`src/rtl/iter_multiplier_8x8b_pkg.sv`:
```
// Shared types and constants for the 8x8 iterative shift-add multiplier.
package iter_multiplier_8x8b_pkg;

  localparam int OPND_W    = 8;
  localparam int PROD_W    = 16;
  localparam int NUM_STEPS = 8;
  localparam int CNT_W     = 3;

  typedef enum logic [1:0] {
    IDLE = 2'd0,
    CALC = 2'd1,
    DONE = 2'd2
  } state_e;

endpackage

```
`src/rtl/partial_product_1x8b.sv`:
```
// One row of the shift-add multiplier: an 8-bit operand gated by a single select bit.
module partial_product_1x8b
  import iter_multiplier_8x8b_pkg::*;
(
  input  logic [OPND_W-1:0] opnd,
  input  logic              sel,
  output logic [OPND_W-1:0] pp
);

  assign pp = opnd & {OPND_W{sel}};

endmodule

```
`src/rtl/iter_multiplier_8x8b.sv`:
```
// Unsigned 8x8 multiplier, one shift-add step per cycle, fixed 8-cycle CALC phase.
// Handshake: a transfer happens on a rising edge where val and rdy of the same
// stream are both 1; rdy/val are pure functions of the FSM state (no comb path).
module iter_multiplier_8x8b
  import iter_multiplier_8x8b_pkg::*;
(
  input  logic              clk,
  input  logic              rst_n,
  input  logic              istream_val,
  output logic              istream_rdy,
  input  logic [OPND_W-1:0] in0,
  input  logic [OPND_W-1:0] in1,
  output logic              ostream_val,
  input  logic              ostream_rdy,
  output logic [PROD_W-1:0] prod,
  output logic [1:0]        state_dbg
);

  state_e              state_q, state_d;
  logic [PROD_W-1:0]   mcand_q, mcand_d;
  logic [PROD_W-1:0]   acc_q, acc_d;
  logic [OPND_W-1:0]   mplier_q, mplier_d;
  logic [CNT_W-1:0]    cnt_q, cnt_d;
  logic [PROD_W-1:0]   pp;

  // The 16-bit shifted multiplicand is gated as two byte-wide rows.
  partial_product_1x8b u_pp_lo (
    .opnd (mcand_q[OPND_W-1:0]),
    .sel  (mplier_q[0]),
    .pp   (pp[OPND_W-1:0])
  );

  partial_product_1x8b u_pp_hi (
    .opnd (mcand_q[PROD_W-1:OPND_W]),
    .sel  (mplier_q[0]),
    .pp   (pp[PROD_W-1:OPND_W])
  );

  always_ff @(posedge clk or negedge rst_n) begin
    if (!rst_n) begin
      state_q  <= IDLE;
      mcand_q  <= '0;
      acc_q    <= '0;
      mplier_q <= '0;
      cnt_q    <= '0;
    end else begin
      state_q  <= state_d;
      mcand_q  <= mcand_d;
      acc_q    <= acc_d;
      mplier_q <= mplier_d;
      cnt_q    <= cnt_d;
    end
  end

  always_comb begin
    state_d = state_q;
    case (state_q)
      IDLE: if (istream_val) state_d = CALC;
      CALC: if (cnt_q == CNT_W'(NUM_STEPS - 1)) state_d = DONE;
      DONE: if (ostream_rdy) state_d = IDLE;
      default: state_d = IDLE;
    endcase
  end

  always_comb begin
    mcand_d  = mcand_q;
    acc_d    = acc_q;
    mplier_d = mplier_q;
    cnt_d    = cnt_q;
    case (state_q)
      IDLE: begin
        if (istream_val) begin
          mcand_d  = {{(PROD_W - OPND_W){1'b0}}, in0};
          mplier_d = in1;
          acc_d    = '0;
          cnt_d    = '0;
        end
      end
      CALC: begin
        acc_d    = acc_q + pp;
        mcand_d  = mcand_q << 1;
        mplier_d = mplier_q >> 1;
        cnt_d    = cnt_q + CNT_W'(1);
      end
      DONE: ;
      default: begin
        mcand_d  = '0;
        acc_d    = '0;
        mplier_d = '0;
        cnt_d    = '0;
      end
    endcase
  end

  always_comb begin
    istream_rdy = (state_q == IDLE);
    ostream_val = (state_q == DONE);
    prod        = acc_q;
    state_dbg   = state_q;
  end

endmodule

```
`config.mk`:
```
export PLATFORM = asap7
export DESIGN_NAME = iter_multiplier_8x8b
export DESIGN_NICKNAME = d
export VERILOG_FILES = /design/src/rtl/iter_multiplier_8x8b_pkg.sv /design/src/rtl/partial_product_1x8b.sv /design/src/rtl/iter_multiplier_8x8b.sv
export SDC_FILE = /design/constraint.sdc
export NUM_CORES = 1
export LEC_CHECK = 0
export BUFFER_PORTS_ARGS = -buffer_cell BUFx2_ASAP7_75t_R
export CORE_MARGIN = 1.2
export CORE_UTILIZATION = 45
export CORNER = BC
export DETAILED_ROUTE_END_ITERATION = 12
export PLACE_DENSITY = 0.66
export SLEW_MARGIN = 25
export SYNTH_ARGS = -nofsm -noshare
export SYNTH_HDL_FRONTEND = slang
export SYNTH_HIERARCHICAL = 1
export SYNTH_MINIMUM_KEEP_SIZE = 0
export SYNTH_SLANG_ARGS = --single-unit
```
`constraint.sdc`:
```
# times in ps, capacitances in fF
create_clock -name clk -period 390 [get_ports clk]
set_clock_uncertainty 10 [all_clocks]
set_input_delay 39 -clock clk [delete_from_list [all_inputs] [get_ports clk]]
set_output_delay 39 -clock clk [all_outputs]
set_load 1 [all_outputs]
```
* Word-level counts from Yosys, hierarchy flattened
Cells that the tools add are included. W data, S select, Z words.
Operators by class: add/subtract/negate cells 2, $mul 0, div/mod/pow operators 0, order comparisons 0, equality and inequality tests 6, shifts and indexed selects 0, mux-type cells 12, bitwise logic cells 3, reduce and logical (&&, ||, !) cells 3
Operator list (number):
- $pmux W16 S3 | 2
- $mux W16 | 2
- $pmux W8 S3 | 1
- $add A16 B16 Y16 | 1
- $and A8 B8 Y8 | 2
- $pmux W3 S3 | 1
- $mux W8 | 1
- $mux W2 | 3
- $pmux W2 S3 | 1
- $ne A2 B2 Y1 const B | 2
- $add A3 B1 Y3 const B | 1
- $eq A3 B3 Y1 const B | 1
- $mux W3 | 1
- $reduce_and A3 Y1 | 1
- $eq A2 B1 Y1 const B | 1
- $eq A2 B2 Y1 const B | 1
- $logic_not A2 Y1 | 1
- $ne A2 B1 Y1 const B | 1
- $reduce_and A2 Y1 | 1
- $not A1 Y1 | 1
Word-level totals: flip-flop bits (word level) 45, bits in latches 0, memory bits (writable) 0, bits in read-only memories 0, bits of input ports 20, output and inout bits 20, memories 0

* Depth between registers and ports, before layout
Gate-level depths: netlist of the first run.
word-level depth 3, mapped depth 12, mapped depth without buffers 12

* Cells and area by module
The synthesis of the first run kept the hierarchy.
By module, submodules not included:
- iter_multiplier_8x8b | instances 1, cells an instance 351, area an instance 47.006 um^2, sequential area each 17.059 um^2
- partial_product_1x8b | instances 2, cells an instance 8, area an instance 0.700 um^2, sequential area each 0.000 um^2

* Least setup slack after synthesis of the first run
OpenSTA, ideal clock, no wires.
path kind reg2reg, start register mplier_q[0], end register acc_q[10] (netlist: prod[10]), setup time 14.7 ps, arrival time 273.2 ps, required time 365.3 ps, slack 92.1 ps, stages on the path, launching flop included 13, period minus slack after synthesis 297.9 ps, cells stage by stage DFFASRHQNx1 -> INVx1 -> AND2x2 -> AND2x2 -> FAx1 -> INVx1 -> MAJx2 -> AOI211x1 -> OR3x1 -> AND2x2 -> XNOR2x2 -> AO21x1 -> OA21x2
Between the ends: longest elaborated chain between the ends 3, elaborated cells between the ends (all ways) 4, classes of those cells 1 x add/sub; 1 x mux; 2 x bitwise
Ends and longest elaborated chain:
- from (decl) | RTL line iter_multiplier_8x8b.sv:22 | logic [OPND_W-1:0] mplier_q, mplier_d;
- from (signal assigned) | RTL line iter_multiplier_8x8b.sv:50 | mplier_q <= mplier_d;
- $and A8 B8 Y8 | RTL line partial_product_1x8b.sv:10 | assign pp = opnd & {OPND_W{sel}};
- named net pp[0] | RTL line iter_multiplier_8x8b.sv:24 | logic [PROD_W-1:0] pp;
- $add A16 B16 Y16 | RTL line iter_multiplier_8x8b.sv:80 | acc_d = acc_q + pp;
- $pmux W16 S3 | RTL line iter_multiplier_8x8b.sv:70 | case (state_q)
- to (signal assigned) | RTL line iter_multiplier_8x8b.sv:43 | acc_q <= '0;
- to (signal assigned) | RTL line iter_multiplier_8x8b.sv:49 | acc_q <= acc_d;
- to (decl) | RTL line iter_multiplier_8x8b.sv:21 | logic [PROD_W-1:0] acc_q, acc_d;
The timed path passes the listed nets, and every way through them passes these cells. A chain may end at the register's enable or synchronous reset.

* Worst setup path in the final report of the first run
Ends and elaborated chain as after synthesis.

==> results_dict.tcl, run 1 <==
set metrics [dict create \
    cts_made_buffers 5 \
    tightest_slew_ps 162 \
    totalWireLength_um 954 \
    cts_sinks 45 \
    synth_seq_area_share 0.352 \
    grt.total_usage 0.0727 \
    grt_max_degree 46 \
    gp_congestion 0.547 \
    synth_area_um2 48.4 \
    drv_slew 0 \
    seq_area_um2 17.1 \
    crit_buf_inv 2 \
    path_class "reg -> reg" \
    slowest_stage "DFFASRHQNx1" \
    combPwrFrac 0.593 \
    gr-total-overflow 0 \
    nets 466 \
    routedWlPerCell_um 1.83 \
    drtIter0Drc 104 \
    clkPwrFrac 0.091 \
    drt.antenna.violating_nets 0 \
    drc 0 \
    synth_ff_type "DFFASRHQNx1" \
    drv_cap 0 \
    synth_top_area_cell "DFFASRHQNx1" \
    cpLargestDelayFamily "simple AND/OR/NAND/NOR gates" \
    setup_viol 0 \
    synthCells 367 \
    holdPathStages 4 \
    cts_setup_buffers 0 \
    path_clk_slew_ps 30 \
    ys_ff_latch 45 \
    worst_slack_ps 72.3 \
    ys_types 36 \
    root_buffer "BUFx2" \
    pre_cts_ws_ps 75.9 \
    fin_hold_ws_ps 6.93 \
    switching_share 0.430 \
    drive_gt1_frac 0.365 \
    cp-start-kind "register" \
    cts_tree "done" \
    clock_tree.buffer_depth 2 \
    core_um2 103 \
    multi_input_area_um2 27.6 \
    crit_path_end_kind "register" \
    synthArstFlopShare 1.00 \
    port_buffers 39 \
    rsz0062_at_grt "no" \
    synth.top_cells.by_area "DFFASRHQNx1 (35%), XNOR2x2 (6.3%), AND2x2 (6.1%)" \
    tns_ps 0 \
    ir_worst_vdd_v 0.00453 \
    hold_violations 0 \
    p_per_area_mw_per_mm2 18300 \
    cp.arrival_ps 337 \
    holdBufCountCts 1 \
    synth_warnings 34 \
    seqPwrFrac 0.316 \
    grt_pass1_wl_um 1570 \
    p_int_mw 0.575 \
    first_pass_iters 4 \
    syn_area_per_cell_um2 0.132 \
    hpwlAfterDp_um 691 \
    grt_pass1_vias 3407 \
    die_w_um 12.8 \
    max_slew_margin 0.494 \
    routed-via-count 3544 \
    netlist.area_leader.share 0.352 \
    dieArea_um2 163 \
    crit_top_cell "AND2x2" \
    final.min_clock_period_ps 318 \
    min_path_type "in -> reg" \
    path_cells "INVx1 -> AND2x2 -> AND2x2 -> FAx1 -> INVx1 -> MAJx2 -> AOI211x1 -> OR3x1 -> AND2x2 -> XNOR2x2 -> AO21x1 -> OA21x2" \
    status "completed" \
    p_switching_mw 0.433 \
    reg2reg_depth 12 \
    fin_crit_sh 0.815 \
    final_util 0.536 \
    max_stage_delay_ps 43 \
    syn2layout_area_growth_pct 14.0 \
    clk_latency_ps 42 \
    ctsResizeCount 0 \
    cts_max_level 2 \
    cp.depth 12 \
    final_area_um2 55.2 \
    initial_core_util 0.470 \
    via_per_inst 6.82 \
    cellLeakagePower_nw 29.8 \
    die_height_um 12.8 \
    crit_path_max_fanout 17 \
    diodes 0 \
    num_rows 37 \
    timing.fmax_mhz 3150 \
    ioPinCount 40 \
    cp.required_ps 410 \
    fillCellCount 590 \
    placed_area_um2 54.3 \
]
## synthesized netlist by cell type, drive strengths merged (5+ instances only)
master	n
DFFASRHQN	45
AO32	16
OA21	21
AO22	8
XNOR2	19
OAI21	15
NOR2	18
OA211	8
XOR2	5
AND3	26
BUF	18
AND2	34
AO21	32
NAND2	19
INV	50
## worst paths after layout
kind	slack (ps)	to	from
hold / removal	7	mplier_q[6]$_DFFE_PN0P_	in1[6]
min in group asynchronous	12	prod[9]$_DFFE_PN0P_	rst_n
setup reg to reg	72	prod[10]$_DFFE_PN0P_	mplier_q[0]$_DFFE_PN0P_
hold reg to reg	30	mplier_q[6]$_DFFE_PN0P_	mplier_q[7]$_DFFE_PN0P_
setup / recovery	72	prod[10]$_DFFE_PN0P_	mplier_q[0]$_DFFE_PN0P_
max in group asynchronous	325	mcand_q[4]$_DFFE_PN0P_	rst_n
## power by group through the flow
stage	combinational (mW)	clock [mW]	sequential, mW
2_1_floorplan	0.520	0	0.315
3_3_place_gp	0.594	0	0.323
3_5_place_dp	0.598	0	0.324
4_1_cts	0.599	0.0935	0.319
5_1_grt	0.627	0.0992	0.324
6_report	0.597	0.0920	0.319
## registers in the layout, indices dropped and copies added, names as in the netlist
name,cells
mcand_q,16
cnt_q,3
prod,16
state_dbg,2
mplier_q,8
## worst register-to-register path, stage by stage, from the launching register on
cell	delay (ps)
DFFASRHQNx1	43
INVx1	36
AND2x2	27
AND2x2	18
FAx1	17
INVx1	13
MAJx2	23
AOI211x1	22
OR3x1	30
AND2x2	18
XNOR2x2	21
AO21x1	14
OA21x2	15
## stage by stage
| step | power, mW | instances |
|---|---|---|
| after floorplan | 0.835 | 411 |
| after global placement | 0.917 | 509 |
| after detailed placement | 0.921 | 509 |
| after CTS | 1.01 | 518 |
| after global routing | 1.05 | 520 |
| final | 1.01 | 520 |
## cell families after synthesis
| family | count (synthesis) | synth area share |
|---|---|---|
| XOR/XNOR | 24 | 0.0795 |
| AO/OA/AOI/OAI | 116 | 0.276 |
| other | 1 | 0.000904 |
| flip-flops | 45 | 0.352 |
| AND/OR/NAND/NOR | 109 | 0.203 |
| adder cells (fa/ha/maj) | 4 | 0.0123 |
| buffers and inverters | 68 | 0.0759 |
## final cells by class
cell class,instances,area share
tap,74,0.0391
inverter,50,0.0428
sequential,45,0.309
clock buffer,7,0.0111
multi-input combinational,253,0.501
clock inverter,1,0.00132
timing repair buffer,45,0.0602
tie,45,0.0357
## cell usage in the layout, fill, tap and decap left out, drive strengths merged, types with 15 or more instances in the layout
cell type and count:
OAI21 15, AND2 34, TIEHI 45, DFFASRHQN 45
AO21 32, XNOR2 19, NAND2 19, OA21 21
AND3 26, INV 51, AO32 16, NOR2 18
BUF 52
## per-layer routing
layer,GRT usage,vias up,wire [µm]
M7,0,-,0
M6,0,0,0
M2,0.162,2012,375
M3,0.152,146,486
M4,0.0203,23,64
M1,-,1363,-
M5,0.0187,0,29
Power figures use the tool's default switching activity.
==> run 2, diff against run 1 <==
--- a/config.mk
+++ b/config.mk
@@ -5,12 +5,13 @@
 export SDC_FILE = /design/constraint.sdc
 export NUM_CORES = 1
 export LEC_CHECK = 0
+export ABC_AREA = 1
 export BUFFER_PORTS_ARGS = -buffer_cell BUFx2_ASAP7_75t_R
 export CORE_MARGIN = 1.2
 export CORE_UTILIZATION = 45
 export CORNER = BC
 export DETAILED_ROUTE_END_ITERATION = 12
-export PLACE_DENSITY = 0.66
+export PLACE_DENSITY = 0.68
 export SLEW_MARGIN = 25
 export SYNTH_ARGS = -nofsm -noshare
 export SYNTH_HDL_FRONTEND = slang
==> constraint.sdc (replaced) <==
# times in ps, capacitances in fF
create_clock -name clk -period 280 [get_ports clk]
set_clock_uncertainty 10 [all_clocks]
set_input_delay 28 -clock clk [delete_from_list [all_inputs] [get_ports clk]]
set_output_delay 28 -clock clk [all_outputs]
set_load 1 [all_outputs]
==> run 2 against run 1 <==
Compared with the run above: die area is 1.4% higher; utilization grew 1.0 points; first-iteration DRC count down 33%; sequential power is 19% higher; clock power is 40% higher; register-to-register slack worse by 49 ps; synthesized cell count rose by 5.7%; global-route usage down 0.11 points; sequential share of layout area fell by 1.5 points; largest cell class unchanged.
==> results_dict.tcl, run 2 <==
set metrics [dict create \
    status "completed" \
    final.min_clock_period_ps 257 \
    synth_area_um2 49.2 \
    cellLeakagePower_nw 30.0 \
    holdCritStartpoint "istream_val" \
    netlist.area_leader.share 0.347 \
    totalWireLength_um 929 \
    setup_viol 0 \
    synth_most_common_cell "INVx1" \
    port_buffers 39 \
    cts_made_buffers 5 \
    die_w_um 12.9 \
    max_stage_delay_ps 44 \
    synth_ff_type "DFFASRHQNx1" \
    clock_tree.buffer_depth 2 \
    clk_latency_ps 44 \
    cp.depth 11 \
    hold_violations 0 \
    tns_ps 0 \
    reg2reg_depth 11 \
    fin_hold_ws_ps 4.72 \
    cp.required_ps 301 \
    drtIter0Drc 70 \
    syn2layout_area_growth_pct 17.9 \
    crit_buf_inv 3 \
    drt.antenna.violating_nets 0 \
    nets 512 \
    ys_types 32 \
    holdPathStages 2 \
    ys_ff_latch 45 \
    first_pass_iters 4 \
    grt_pass1_vias 3355 \
    synthCells 388 \
    root_buffer "BUFx2" \
    die_height_um 12.9 \
    timing.rr.end "prod[14]$_DFFE_PN0P_" \
    cpLargestDelayFamily "simple AND/OR/NAND/NOR gates" \
    crit_end "prod[14]$_DFFE_PN0P_" \
    drv_cap 0 \
    syn_area_per_cell_um2 0.127 \
    cp.arrival_ps 277 \
    layout_commonest_cell "INVx1" \
    cts_sinks 45 \
    core_um2 106 \
    crit_top_cell "OAI21x1" \
    dieArea_um2 165 \
    gp_congestion 0.546 \
    cp-start-kind "register" \
    ctsResizeCount 0 \
    synthArstFlopShare 1.00 \
    grt.total_usage 0.0716 \
    tightest_slew_ps 150 \
    fin_cells 568 \
    crit_path_max_fanout 16 \
    total_power_mw 1.17 \
    cts_tree "done" \
    grt_max_degree 46 \
    drive_gt1_frac 0.295 \
    min_path_type "in -> reg" \
    final_util 0.546 \
    diodes 0 \
    rsz0062_at_grt "no" \
    via_per_inst 6.27 \
    synth_top_area_cell "DFFASRHQNx1" \
    ioPinCount 40 \
    initial_core_util 0.463 \
    path_class "reg -> reg" \
    routedWlPerCell_um 1.64 \
    drc 0 \
    grt_pass1_wl_um 1550 \
    regToRegStartpoint "mplier_q[0]$_DFFE_PN0P_" \
    synth_warnings 34 \
    path_cells "INVx1 -> BUFx3 -> AND2x2 -> FAx1 -> INVx1 -> NAND3x1 -> NOR2x1 -> OAI21x1 -> OAI21x1 -> AND2x2 -> OAI21x1" \
    crit_start "mplier_q[0]$_DFFE_PN0P_" \
    gr-total-overflow 0 \
    ir_worst_vdd_v 0.00692 \
    most-common-layout-cells "INVx1 (71), BUFx2 (65), NAND2x1 (45), DFFASRHQNx1 (45), TIEHIx1 (45)" \
    ys_top_cells_by_count "INVx1 (71), DFFASRHQNx1 (45), NAND2x1 (45), OAI21x1 (34), NOR2x1 (30)" \
    path_clk_slew_ps 35 \
    synth.top_cells.by_area "DFFASRHQNx1 (35%), OAI21x1 (8.1%), NAND2x1 (8.0%)" \
    cts_setup_buffers 0 \
    fillCellCount 588 \
    drv_slew 0 \
    hpwlAfterDp_um 710 \
    synth_seq_area_share 0.347 \
    p_per_area_mw_per_mm2 20200 \
    fin_crit_sh 0.917 \
    crit_path_end_kind "register" \
    slowest_stage "DFFASRHQNx1" \
    cts_max_level 2 \
    num_rows 38 \
    r2r_setup_slack_ps 23 \
    max_slew_margin 0.531 \
    routed-via-count 3561 \
    timing.fmax_mhz 3900 \
    dp_cells 539 \
]
-- run 2: worst min-delay path by stage --
stage                               end  slack (ps)
2_1_floorplan      cnt_q[0]$_DFFE_PN0P_           1
3_3_place_gp       cnt_q[2]$_DFFE_PN0P_          30
3_5_place_dp       cnt_q[2]$_DFFE_PN0P_          30
4_1_cts        state_dbg[0]$_DFFE_PN0P_           2
5_1_grt        state_dbg[0]$_DFFE_PN0P_           2
6_report       state_dbg[0]$_DFFE_PN0P_           5
-- run 2: kinds of logic (layout without fill, tap and decap cells) --
family | count (synthesis) | in the layout | synth area share
XOR/XNOR | 26 | 26 | 0.0859
buffers and inverters | 94 | 154 | 0.0972
AND/OR/NAND/NOR | 115 | 115 | 0.222
flip-flops | 45 | 45 | 0.347
other | 1 | 45 | 0.000889
adder cells (fa/ha/maj) | 1 | 1 | 0.00415
AO/OA/AOI/OAI | 106 | 106 | 0.243
-- run 2: power breakdown --
| group | internal [mW] | switching (mW) |
|---|---|---|
| Clock | 0.0346 | 0.0946 |
| Combinational | 0.280 | 0.382 |
| Sequential | 0.309 | 0.0712 |
| Total | 0.624 | 0.548 |
-- run 2: metrics by stage --
step           setup slack [ps]  instance area (µm²)
2_1_floorplan              16.9                 51.1
3_3_place_gp               30.9                 55.6
3_5_place_dp               28.6                 55.6
4_1_cts                    22.7                 58.0
5_1_grt                    14.3                 58.0
6_report                   23.4                 58.0
-- run 2: routing by layer --
metal | global-route usage | vias to the layer above | wire length, µm
M7 | 0 | - | 0
M6 | 0 | 0 | 0
M5 | 0.0193 | 0 | 28
M4 | 0.0178 | 28 | 69
M3 | 0.146 | 193 | 475
M2 | 0.166 | 1945 | 356
M1 | - | 1395 | -
-- run 2: what timing repair did --
item	4_1_cts	5_1_grt
endpoints found under the hold margin	26	0
hold buffers	21	0
setup endpoints to repair	0	0
-- run 2: final cells by class --
class	instances	area [µm²]	share of cell area
clock inverter	3	0.510	0.00879
timing repair buffer	65	4.87	0.0839
sequential	45	17.1	0.294
tie	45	1.97	0.0339
inverter	81	3.72	0.0641
multi-input combinational	248	27.3	0.471
tap	76	2.22	0.0382
clock buffer	5	0.365	0.00628
